<file path="src/rtl/popcount_pipe.sv">
// popcount_pipe: fully pipelined masked population counter with a registered
// binary adder tree and a saturating per-frame running total.
module popcount_pipe #(
    parameter int DATA_W = 128,
    parameter int ACC_W  = 16,
    localparam int LVL   = $clog2(DATA_W),
    localparam int CNT_W = LVL + 1
) (
    input  logic              clk,
    input  logic              rst_n,
    input  logic              soft_clr,
    input  logic              in_valid,
    input  logic [DATA_W-1:0] in_data,
    input  logic [DATA_W-1:0] in_mask,
    input  logic              in_mode,
    input  logic              in_last,
    output logic              out_valid,
    output logic [CNT_W-1:0]  out_count,
    output logic [ACC_W-1:0]  out_acc,
    output logic              out_sat,
    output logic              out_last
);

    // Valid/last travel alongside the tree; index k marks tree level k.
    logic [LVL-1:0]   vld_p;
    logic [LVL-1:0]   last_p;
    logic [ACC_W-1:0] acc_q;
    logic             sat_q;
    logic [CNT_W-1:0] cnt_final;
    logic [ACC_W-1:0] acc_sum;
    logic             acc_ovf;

    // Saturating add of a beat count onto the frame total; returns {overflow, clamped}.
    function automatic logic [ACC_W:0] sat_add(input logic [ACC_W-1:0] acc,
                                               input logic [CNT_W-1:0] cnt);
        logic [ACC_W:0] sum;
        sum = {1'b0, acc} + (ACC_W+1)'(cnt);
        if (sum[ACC_W]) begin
            return {1'b1, {ACC_W{1'b1}}};
        end
        return sum;
    endfunction

    // Valid/last shift chain; a flush empties every stage and drops the incoming beat.
    always_ff @(posedge clk or negedge rst_n) begin
        if (!rst_n) begin
            vld_p  <= '0;
            last_p <= '0;
        end else if (soft_clr) begin
            vld_p  <= '0;
            last_p <= '0;
        end else begin
            vld_p[0]  <= in_valid;
            last_p[0] <= in_valid & in_last;
            for (int j = 1; j < LVL; j++) begin
                vld_p[j]  <= vld_p[j-1];
                last_p[j] <= last_p[j-1];
            end
        end
    end

    genvar k;
    generate
        for (k = 0; k < LVL; k++) begin : g_lvl
            localparam int N = DATA_W >> k;
            localparam int W = k + 1;
            logic [W-1:0] sum_p [N];

            if (k == 0) begin : g_leaf
                // ---- stage 0: masked, mode-adjusted operand bits ----
                // Leaf register captures one operand bit per lane on each valid beat.
                always_ff @(posedge clk or negedge rst_n) begin
                    if (!rst_n) begin
                        for (int i = 0; i < N; i++) sum_p[i] <= '0;
                    end else if (in_valid) begin
                        for (int i = 0; i < N; i++) begin
                            sum_p[i] <= (in_data[i] ^ in_mode) & in_mask[i];
                        end
                    end
                end
            end else begin : g_node
                // ---- stage k: pairwise sums of level k-1, one bit wider ----
                // Node register adds neighbouring lower-level sums while that stage holds a beat.
                always_ff @(posedge clk or negedge rst_n) begin
                    if (!rst_n) begin
                        for (int i = 0; i < N; i++) sum_p[i] <= '0;
                    end else if (vld_p[k-1]) begin
                        for (int i = 0; i < N; i++) begin
                            sum_p[i] <= {1'b0, g_lvl[k-1].sum_p[2*i]}
                                      + {1'b0, g_lvl[k-1].sum_p[2*i+1]};
                        end
                    end
                end
            end
        end
    endgenerate

    // ---- final stage: last pair add feeds the registered outputs directly ----
    assign cnt_final          = {1'b0, g_lvl[LVL-1].sum_p[0]} + {1'b0, g_lvl[LVL-1].sum_p[1]};
    assign {acc_ovf, acc_sum} = sat_add(acc_q, cnt_final);

    // Output register and frame accumulator; outputs read zero on idle cycles.
    always_ff @(posedge clk or negedge rst_n) begin
        if (!rst_n) begin
            out_valid <= 1'b0;
            out_count <= '0;
            out_acc   <= '0;
            out_sat   <= 1'b0;
            out_last  <= 1'b0;
            acc_q     <= '0;
            sat_q     <= 1'b0;
        end else if (soft_clr) begin
            out_valid <= 1'b0;
            out_count <= '0;
            out_acc   <= '0;
            out_sat   <= 1'b0;
            out_last  <= 1'b0;
            acc_q     <= '0;
            sat_q     <= 1'b0;
        end else if (vld_p[LVL-1]) begin
            out_valid <= 1'b1;
            out_count <= cnt_final;
            out_acc   <= acc_sum;
            out_sat   <= sat_q | acc_ovf;
            out_last  <= last_p[LVL-1];
            if (last_p[LVL-1]) begin
                acc_q <= '0;
                sat_q <= 1'b0;
            end else begin
                acc_q <= acc_sum;
                sat_q <= sat_q | acc_ovf;
            end
        end else begin
            out_valid <= 1'b0;
            out_count <= '0;
            out_acc   <= '0;
            out_sat   <= 1'b0;
            out_last  <= 1'b0;
        end
    end

endmodule

</file>
<file path="config.mk">
export PLATFORM = asap7
export DESIGN_NAME = popcount_pipe
export DESIGN_NICKNAME = d
export VERILOG_FILES = /design/src/rtl/popcount_pipe.sv
export SDC_FILE = /design/constraint.sdc
export NUM_CORES = 1
export LEC_CHECK = 0
export BUFFER_PORTS_ARGS = -buffer_cell BUFx4_ASAP7_75t_R
export CAP_MARGIN = 15
export CORE_ASPECT_RATIO = 1.25
export CORE_MARGIN = 1.5
export CORE_UTILIZATION = 60
export CORNER = TC
export DETAILED_ROUTE_END_ITERATION = 10
export HOLD_SLACK_MARGIN = 6.0
export PLACE_DENSITY_LB_ADDON = 0.15
export SLEW_MARGIN = 20
export SYNTH_ARGS = -nofsm -noshare
export SYNTH_HDL_FRONTEND = slang
export SYNTH_SLANG_ARGS = --single-unit
</file>
<file path="constraint.sdc">
# times in ps, capacitances in fF
create_clock -name clk -period 735 [get_ports clk]
set_input_delay 110.25 -clock clk [delete_from_list [all_inputs] [get_ports clk]]
set_output_delay 110.25 -clock clk [all_outputs]
set_load 1 [all_outputs]
</file>
==> out/metrics.yaml, run 1 <==
outcome:
  outcome: "complete, no violations"
setup_path:
  slowest_stage: "FAx1"
  path_common_cell: "FAx1"
  cpPeakStageDelay_ps: 94
  worstPathArrival_ps: 746
  crit_type: "flop to flop"
  cp_max_fo: 6
  crit_required_ps: 829
  path_cells: "INVx1, FAx1, FAx1, INVx1, FAx1, FAx1, OR3x1, AO32x1, AO21x1, AO221x2, OR4x1, OR3x1, OA211x2"
  start_kind: "flop"
  end_kind: "flop"
job:
  cap_violations: 0
synth:
  synth_fa_ha_area_frac: 0.0563
  syn_avg_cell_area_um2: 0.155
  yosys.area_share.simple: 0.133
  yosys.area.top_type: "DFFASRHQNx1"
  synth_compound_area_frac: 0.154
  synthFlopType: "DFFASRHQNx1"
  ys_ff_latch: 552
  ys_warn_count: 1
  ys_async_sr_fraction: 1.00
  ys_top_cells_by_area: "DFFASRHQNx1 (48%), NAND2x1 (8.8%), OA21x2 (7.4%), XNOR2x2 (5.4%), FAx1 (5.4%)"
  synth_xor_area_frac: 0.104
  ys_types: 46
  syn_area_um2: 436
  synthCells: 2806
  ys_seq_area_frac: 0.480
  synth_comb_area_leader: "compound AO/OA/AOI/OAI gates"
  synth_top_area_frac: 0.480
timing:
  whs_ps: 24.5
  post-route-min-period_ps: 652
  finalCritPeriodShare: 0.888
  clock.fmax_mhz: 1530
  tightest_slew_ps: 271
  slew_headroom: 0.152
  tns_ps: 0
  finalMaxSlewViolations: 0
  setup_viol_count_final: 0
  rsz0062_at_grt: "false"
  hold_violations: 0
  skew_ps: 11.9
grt:
  use_m2: 0.222
  grt-busiest-layer: "M2"
  gr-total-overflow: 0
  grt_pass1_wl_um: 11700
  track_usage: 0.0936
  grt_start_max_net_pins: 179
  grt.m3_usage: 0.191
  globalRoutem4Util: 0.0219
  grt_pass1_vias: 24165
clock_tree:
  cts_tree: "built"
  clkSinkCount: 552
  post_cts_resized: 0
  ctsLongestPathBuffers: 3
  insertion_delay_ps: 102
  htreeDepth: 1
  clock-root-buffer: "BUFx8"
  numCtsBuffers: 28
  cts.clk_slew.worst_paths_ps: 19
placed_design:
  io_buffers: 288
  dp.final_hpwl_um: 5200
  globalplace.congestion: 0.579
layout:
  drive_above_1_share: 0.289
  diodes: 0
  syn_to_final_growth_pct: 15.5
  multi_input_area_um2: 195
  fillerInstances: 3560
  regArea_um2: 209
  layout_common_cells: "DFFASRHQNx1 (552), TIEHIx1 (552), INVx1 (479), NAND2x1 (438), OA21x2 (316)"
  nNetsFinal: 3945
power:
  irDropWorstVdd_mv: 3.24
  leakagePower_nw: 321
  power.total_w: 0.00311
  power_density_mw_per_mm2: 6190
drt:
  ant_nets: 0
  vias: 24971
  dr.pass1.iters: 4
  drt_iter0_drc: 693
  routedWlPerCell_um: 1.82
  m2_length_um: 2510
  drc: 0
  via_per_inst: 6.55
  wl_m3_um: 3550
  dr_wl_m4_um: 573
  wirelength_um: 6930
floorplanning:
  num_io_pins: 289
  fp.dieArea_um2: 898
  num_rows: 111
  dieWidth_um: 27.1
  start_util: 0.604
  die_y_um: 33.1
  core_um2: 722
worst_hold_path:
  min_path_type: "input port to asynchronous set/reset pin"
[per-layer routing]
layer / vias up / share of wire
M7: - / 0
M6: 0 / 0
M5: 0 / 0.042
M4: 202 / 0.083
M3: 1166 / 0.51
M2: 14150 / 0.36
M1: 9453 / -
[registers in the layout, indices dropped and copies added, names as in the netlist, 7 cells and up]
| name | flops |
|---|---|
| out_acc | 16 |
| last_p | 7 |
| acc_q | 16 |
| g_lvl.sum_p | 494 |
| out_count | 8 |
| vld_p | 7 |
[through the flow]
| stage | worst slack, ps | util | instances | area (um2) |
|---|---|---|---|---|
| floorplan | 142 | - | 3357 | 460 |
| global placement | 105 | 0.676 | 3750 | 488 |
| detailed placement | 93.9 | 0.676 | 3750 | 488 |
| CTS | 91.2 | 0.692 | 3801 | 500 |
| global route | 63.4 | 0.697 | 3811 | 503 |
| finish | 82.5 | 0.697 | 3811 | 503 |
[worst max-delay path: cells and delay by family (launching register included)]
family / cells / cell delay, ps
and+or+nand+nor: 3 / 121
buffers and inverters: 2 / 46
DFF: 1 / 78
adders and majority gates: 4 / 250
AOI/OAI and AO/OA: 4 / 147
[Yosys cell counts, types with 9 or more instances]
master         n
AND2x2        25
XNOR2x2      148
BUFx2        129
OR3x1         82
XOR2x2       134
OR2x2          9
AO32x1        13
OA21x2       316
FAx1         115
OAI21x1       70
INVx1        480
NOR2x1        83
DFFASRHQNx1  552
OAI22x1      128
AO21x1        12
NAND2x1      438
[report_power, final]
group	switching [W]	internal (W)
logic	0.000601	0.000692
registers	0.000202	0.00100
clock network	0.000298	0.000316
total	0.00110	0.00201
[cell type report]
class | count | area share
Clock inverter | 9 | 0.00156
Timing Repair Buffer | 318 | 0.0705
Tap cell | 222 | 0.0129
Multi-Input combinational cell | 1636 | 0.388
Sequential cell | 552 | 0.416
Tie cell | 552 | 0.0480
Inverter | 480 | 0.0418
Clock buffer | 42 | 0.0218
[worst paths after layout]
kind                                                   end                           from  slack [ps]  cells after the start
setup reg to reg                     acc_q[14]$_DFFE_PN0P_  g_lvl[6].sum_p[8]$_DFFE_PN0P_          83                     13
setup / recovery                     acc_q[14]$_DFFE_PN0P_  g_lvl[6].sum_p[8]$_DFFE_PN0P_          83                     13
hold / removal               g_lvl[3].sum_p[7]$_DFFE_PN0P_                          rst_n          24                      2
hold reg to reg                        last_p[6]$_DFF_PN0_            last_p[5]$_DFF_PN0_          45                      1
max in group asynchronous  g_lvl[0].sum_p[100]$_DFFE_PN0P_                          rst_n         465                      6
min in group clk            g_lvl[0].sum_p[29]$_DFFE_PN0P_                       in_valid          29                      2
[repair_timing]
action	in CTS	in global routing
endpoints found under the hold margin	0	8
hold buffers	0	1
setup buffers	0	0
[logic make-up after synthesis]
family | Yosys count
simple gates | 658
fa+ha+maj | 123
compound gates | 572
flops | 552
other cells | 1
xor+xnor | 283
buf+inv | 617
(Power assumes the default switching activity.)
==> run 2: changes to the inputs <==
--- a/config.mk
+++ b/config.mk
@@ -5,6 +5,7 @@
 export SDC_FILE = /design/constraint.sdc
 export NUM_CORES = 1
 export LEC_CHECK = 0
+export ABC_AREA = 1
 export BUFFER_PORTS_ARGS = -buffer_cell BUFx4_ASAP7_75t_R
 export CAP_MARGIN = 15
 export CORE_ASPECT_RATIO = 1.25
@@ -18,3 +19,4 @@
 export SYNTH_ARGS = -nofsm -noshare
 export SYNTH_HDL_FRONTEND = slang
 export SYNTH_SLANG_ARGS = --single-unit
+export TNS_END_PERCENT = 100
==> constraint.sdc (replaced) <==
# times in ps, capacitances in fF
create_clock -name clk -period 800 [get_ports clk]
set_input_delay 120 -clock clk [delete_from_list [all_inputs] [get_ports clk]]
set_output_delay 120 -clock clk [all_outputs]
set_load 1 [all_outputs]
==> run 2 against run 1 <==
  * First-iteration DRC count is 1.2% higher
  * Non-clock buffer count is 6 lower
  * Clock-buffer cell count is 2 higher
  * Clock skew is 0.11 ps higher
  * Clock power is 6.7% lower
  * Critical path depth stayed put
  * Combinational power is 47% lower
  * Wire length is 2.5% lower
  * Critical endpoint is now acc_q[7]$_DFFE_PN0P_
  * Largest cell class unchanged
==> out/metrics.yaml, run 2 <==
outcome:
  outcome: "complete, no violations"
clock_tree:
  htreeDepth: 1
  post_cts_resized: 0
  cts_setup_buffers: 0
  insertion_delay_ps: 103
  cts.clk_slew.worst_paths_ps: 19
  ctsLongestPathBuffers: 3
  clkSinkCount: 552
  numCtsBuffers: 29
  postCtsHoldBufs: 0
  cts_tree: "built"
  clock-root-buffer: "BUFx8"
layout:
  final_core_util: 0.705
  layout_common_cells: "DFFASRHQNx1 (552), TIEHIx1 (552), INVx1 (418), NOR2x1 (309), BUFx4 (286)"
  nNetsFinal: 3814
  diodes: 0
  largest_reg_flops: 494
  largest_registers: "g_lvl.sum_p x494, acc_q x16, out_acc x16"
  syn_to_final_growth_pct: 16.2
  drive_above_1_share: 0.181
  regMostFlops: "g_lvl.sum_p"
  final_cell_area_um2: 484
power:
  power.total_w: 0.00221
  leakagePower_nw: 305
  p_switching_w: 0.000764
  power_frac_seq: 0.432
  power_density_mw_per_mm2: 4570
  swShare: 0.346
  irDropWorstVdd_mv: 2.01
  combinationalPowerShare: 0.308
  p_int_w: 0.00145
  power_frac_clock: 0.260
drt:
  drc: 0
  via_per_inst: 6.64
  dr.pass1.iters: 4
  vias: 24398
  drt_iter0_drc: 701
  routedWlPerCell_um: 1.84
  ant_nets: 0
  wirelength_um: 6750
placed_design:
  dp.final_hpwl_um: 5210
  io_buffers: 288
  globalplace.congestion: 0.567
  postPlaceCellArea_um2: 470
synth:
  ys_types: 33
  ys_async_sr_fraction: 1.00
  yosysMostFrequentCell: "DFFASRHQNx1"
  syn_avg_cell_area_um2: 0.156
  ys_warn_count: 1
  ys_ff_latch: 552
  synth_top_area_frac: 0.502
  ys_top_cells_by_area: "DFFASRHQNx1 (50%), NOR2x1 (6.5%), FAx1 (5.6%), OAI21x1 (5.3%), AO21x1 (5.1%)"
  syn_area_um2: 417
  ys_seq_area_frac: 0.502
  yosys.area.top_type: "DFFASRHQNx1"
  synthTopCellsByCount: "DFFASRHQNx1 (552), INVx1 (419), NOR2x1 (309), AO21x1 (242), NAND2x1 (198)"
  synthFlopType: "DFFASRHQNx1"
  synthCells: 2665
timing:
  slew_headroom: 0.230
  tns_ps: 0
  finalCritPeriodShare: 0.729
  tightest_slew_ps: 246
  clock.fmax_mhz: 1720
  finalMaxSlewViolations: 0
  setup_viol_count_final: 0
  whs_ps: 21.9
  hold_violations: 0
  skew_ps: 12.0
  rsz0062_at_grt: "false"
  post-route-min-period_ps: 583
floorplanning:
  core_um2: 687
  die_y_um: 32.5
  num_io_pins: 289
  num_rows: 108
  dieWidth_um: 26.6
  fp.dieArea_um2: 862
  start_util: 0.607
worst_hold_path:
  min_path_type: "input port to asynchronous set/reset pin"
setup_path:
  path_cells: "NOR2x2, FAx1, FAx1, INVx1, FAx1, FAx1, OAI21x1, OAI21x1, OAI21x1, NAND2x2, INVx1, OAI21x1, OAI22x1"
  start_kind: "flop"
  cpPeakStageDelay_ps: 103
  critPathBufInv: 2
  end_kind: "flop"
  crit_type: "flop to flop"
  crit_required_ps: 872
  cp_max_fo: 11
  crit_family: "adder cells"
  slowest_stage: "FAx1"
  worstPathArrival_ps: 655
  reg2reg_setup_slack_ps: 217
grt:
  gr-total-overflow: 0
  grt_pass1_wl_um: 11300
  grt_pass1_vias: 23782
  grt_start_max_net_pins: 154
  track_usage: 0.0956
job:
  cap_violations: 0
run 2: cell count changes after synthesis, sizes merged, moves of 14 or more:
cell / previous run / this run
AND2: 25 / 40
AO21: 12 / 242
AO22: 1 / 41
AO32: 14 / 0
AOI21: 2 / 24
BUF: 137 / 122
INV: 480 / 421
NAND2: 438 / 199
NOR2: 83 / 311
OA21: 316 / 68
OAI21: 70 / 189
OR3: 83 / 29
XNOR2: 149 / 131
XOR2: 134 / 17
run 2: power by group through the flow:
stage | logic (W) | clock network, W | registers (W)
final | 0.000681 | 0.000574 | 0.000954
after floorplan | 0.000581 | 0 | 0.000954
after detailed placement | 0.000678 | 0 | 0.000972
after CTS | 0.000681 | 0.000582 | 0.000956
after global routing | 0.000721 | 0.000604 | 0.000964
after global placement | 0.000668 | 0 | 0.000968
run 2: logic make-up after synthesis:
| group | after synthesis | share of synthesized area |
|---|---|---|
| other cells | 1 | 0.000105 |
| flops | 552 | 0.502 |
| fa+ha+maj | 116 | 0.0567 |
| compound gates | 706 | 0.190 |
| buf+inv | 543 | 0.0659 |
| simple gates | 599 | 0.128 |
| xor+xnor | 148 | 0.0570 |
run 2: metal layers:
| metal | share of wire | vias to the layer above | global-route usage | wire length [um] |
|---|---|---|---|---|
| M7 | 0 | - | 0 | 0 |
| M6 | 0 | 0 | 0 | 0 |
| M5 | 0.050 | 0 | 0.0267 | 338 |
| M4 | 0.084 | 207 | 0.0211 | 568 |
| M3 | 0.52 | 1198 | 0.201 | 3480 |
| M2 | 0.35 | 13813 | 0.221 | 2360 |
| M1 | - | 9180 | - | - |
run 2: final timing paths:
| path | startpoint | to | depth (start not counted) |
|---|---|---|---|
| worst min-delay path | rst_n | g_lvl[2].sum_p[58]$_DFFE_PN0P_ | 1 |
| worst min register to register | last_p[0]$_DFF_PN0_ | last_p[1]$_DFF_PN0_ | 1 |
| worst max register to register | g_lvl[6].sum_p[7]$_DFFE_PN0P_ | acc_q[7]$_DFFE_PN0P_ | 13 |
| worst max-delay path | g_lvl[6].sum_p[7]$_DFFE_PN0P_ | acc_q[7]$_DFFE_PN0P_ | 13 |
| max in group asynchronous | rst_n | g_lvl[0].sum_p[6]$_DFFE_PN0P_ | 3 |
| min in group clk | in_mask[43] | g_lvl[0].sum_p[84]$_DFFE_PN0P_ | 3 |
run 2: metrics by stage:
| step | instances | setup WS, ps |
|---|---|---|
| after floorplan | 3216 | 312 |
| after global placement | 3618 | 245 |
| after detailed placement | 3618 | 232 |
| after CTS | 3670 | 220 |
| after global routing | 3674 | 196 |
| final | 3674 | 217 |
run 2: area by class of cell:
type                       count  area, um2
inverter                     421       18.5
fill                        3375        203
timing repair buffer         312       33.8
clock buffer                  44       11.3
clock inverter                 8      0.846
sequential                   552        209
tie                          552       24.1
tap                          216       6.30
multi-input combinational   1569        180
==> run 3: changes to the inputs <==
--- a/config.mk
+++ b/config.mk
@@ -10,7 +10,7 @@
 export CAP_MARGIN = 15
 export CORE_ASPECT_RATIO = 1.25
 export CORE_MARGIN = 1.5
-export CORE_UTILIZATION = 60
+export CORE_UTILIZATION = 55
 export CORNER = TC
 export DETAILED_ROUTE_END_ITERATION = 10
 export HOLD_SLACK_MARGIN = 6.0
==> constraint.sdc (replaced) <==
# times in ps, capacitances in fF
create_clock -name clk -period 510 [get_ports clk]
set_input_delay 76.5 -clock clk [delete_from_list [all_inputs] [get_ports clk]]
set_output_delay 76.5 -clock clk [all_outputs]
set_load 1 [all_outputs]
==> run 3 against run 2 <==
  * Maximum frequency up 21%
  * Sequential cell count stayed put
  * Clock-buffer cell count increased by 2
  * Clock power is 55% higher
  * Worst setup slack lost 190 ps
  * Critical path depth is 2 higher
  * Die area rose by 8.1%
  * Largest cell class unchanged
  * Worst hold slack worse by 8.7 ps
  * Sequential power grew 57%
  * First-iteration DRC count shrank 9.3%
  * Cell count is 7.8% higher
==> out/metrics.yaml, run 3 (synthesized netlist as in run 2, its figures left out) <==
grt:
  grt_pass1_wl_um: 11900
  track_usage: 0.0916
  gr-total-overflow: 0
  grt_start_max_net_pins: 134
  grt_pass1_vias: 24953
timing:
  fin_ws_ps: 28.0
  post-route-min-period_ps: 482
  finalMaxSlewViolations: 0
  slew_headroom: 0.0762
  finalCritPeriodShare: 0.945
  skew_ps: 10.9
  setup_viol_count_final: 0
  tns_ps: 0
  clock.fmax_mhz: 2070
  hold_violations: 0
  whs_ps: 13.2
  tightest_slew_ps: 296
  rsz0062_at_grt: "false"
clock_tree:
  htreeDepth: 1
  clkSinkCount: 552
  insertion_delay_ps: 102
  ctsLongestPathBuffers: 3
  cts.clk_slew.worst_paths_ps: 18
  cts_tree: "built"
  numCtsBuffers: 28
  clock-root-buffer: "BUFx8"
placed_design:
  io_buffers: 288
  globalplace.congestion: 0.566
  dp_cells: 3646
  dp.final_hpwl_um: 5310
  place_ws_ps: -24.4
worst_hold_path:
  min_path_type: "input port to flop"
  whs_endpoint: "g_lvl[0].sum_p[89]$_DFFE_PN0P_"
  min_path_cells: 3
  hold_path_startpoint: "in_data[38]"
layout:
  largest_reg_flops: 494
  largest_registers: "g_lvl.sum_p x494, acc_q x16, out_acc x16"
  syn_to_final_growth_pct: 21.1
  regMostFlops: "g_lvl.sum_p"
  diodes: 0
  final_core_util: 0.673
  layout_common_cells: "DFFASRHQNx1 (552), TIEHIx1 (552), INVx1 (418), NOR2x1 (309), BUFx4 (286)"
  nNetsFinal: 4092
  drive_above_1_share: 0.242
  fin_cells: 3962
setup_path:
  worstPathArrival_ps: 552
  end_kind: "flop"
  reg2reg_setup_slack_ps: 28
  start_kind: "flop"
  r2r_cells: 15
  cp_max_fo: 5
  crit_type: "flop to flop"
  r2r-start: "g_lvl[6].sum_p[0]$_DFFE_PN0P_"
  reg2reg_to: "acc_q[12]$_DFFE_PN0P_"
  crit_required_ps: 580
drt:
  vias: 25876
  drt_iter0_drc: 636
  wirelength_um: 7090
  ant_nets: 0
  via_per_inst: 6.53
  routedWlPerCell_um: 1.79
  drc: 0
  dr.pass1.iters: 4
floorplanning:
  num_rows: 113
  core_um2: 750
  die_y_um: 33.8
  start_util: 0.556
  num_io_pins: 289
  fp.dieArea_um2: 932
  dieWidth_um: 27.6
power:
  power_density_mw_per_mm2: 6940
  irDropWorstVdd_mv: 3.47
  leakagePower_nw: 327
job:
  cap_violations: 0
outcome:
  outcome: "complete, no violations"
## run 3: critical path, cell delays in order, from the launching register on
cell and delay [ps]:
DFFASRHQNx1 68, NOR2x2 21, FAx1 57, BUFx3 26, FAx1 22, INVx1 20
FAx1 38, FAx1 39, OAI21x1 24, OAI21x1 21, OAI21x1 28, NAND2x2 15
BUFx4f 26, OAI21x1 11, OAI21x1 16, OAI21x1 16
## run 3: worst max-delay path by stage
stage / cells past startpoint / to / from / slack (ps)
2_1_floorplan: 14 / acc_q[9]$_DFFE_PN0P_ / g_lvl[6].sum_p[7]$_DFFE_PN0P_ / 22
3_3_place_gp: 13 / sat_q$_DFFE_PN0P_ / g_lvl[6].sum_p[7]$_DFFE_PN0P_ / -15
3_5_place_dp: 13 / sat_q$_DFFE_PN0P_ / g_lvl[6].sum_p[7]$_DFFE_PN0P_ / -24
4_1_cts: 15 / acc_q[12]$_DFFE_PN0P_ / g_lvl[6].sum_p[0]$_DFFE_PN0P_ / 4
5_1_grt: 15 / acc_q[0]$_DFFE_PN0P_ / g_lvl[6].sum_p[0]$_DFFE_PN0P_ / 7
6_report: 15 / acc_q[12]$_DFFE_PN0P_ / g_lvl[6].sum_p[0]$_DFFE_PN0P_ / 28
## run 3: area by class of cell
type | instances | area, um2
tie cells | 552 | 24.1
well taps | 226 | 6.59
multi-input cells | 1569 | 180
clock buffers | 46 | 11.4
inverters | 421 | 18.5
repair buffers | 591 | 54.2
clock inverters | 5 | 0.671
flip-flops and latches | 552 | 209
fillers | 3678 | 245
## run 3: through the flow
step | instance area, um2 | total power (W)
3_3_place_gp | 472 | 0.00257
3_5_place_dp | 472 | 0.00259
2_1_floorplan | 441 | 0.00241
6_report | 505 | 0.00350
4_1_cts | 502 | 0.00352
5_1_grt | 505 | 0.00363
## run 3: timing repair
| action | CTS | global route |
|---|---|---|
| setup buffers | 4 | 3 |
| endpoints found under the setup margin | 23 | 14 |
| hold endpoints to repair | 169 | 15 |
| hold buffers | 241 | 15 |
| pin swaps | 2 | 5 |
| resized for setup | 0 | 1 |
## run 3: power breakdown
group	switching (W)	internal, W
Clock	0.000423	0.000468
Sequential	0.000180	0.00132
Combinational	0.000601	0.000515
## run 3: routing by layer
layer / vias to the layer above / wire (um) / global-route usage
M7: - / 0 / 0
M6: 2 / 0 / 0
M5: 2 / 243 / 0.0197
M4: 214 / 582 / 0.0193
M3: 1178 / 3690 / 0.193
M2: 14746 / 2580 / 0.216
M1: 9734 / - / -
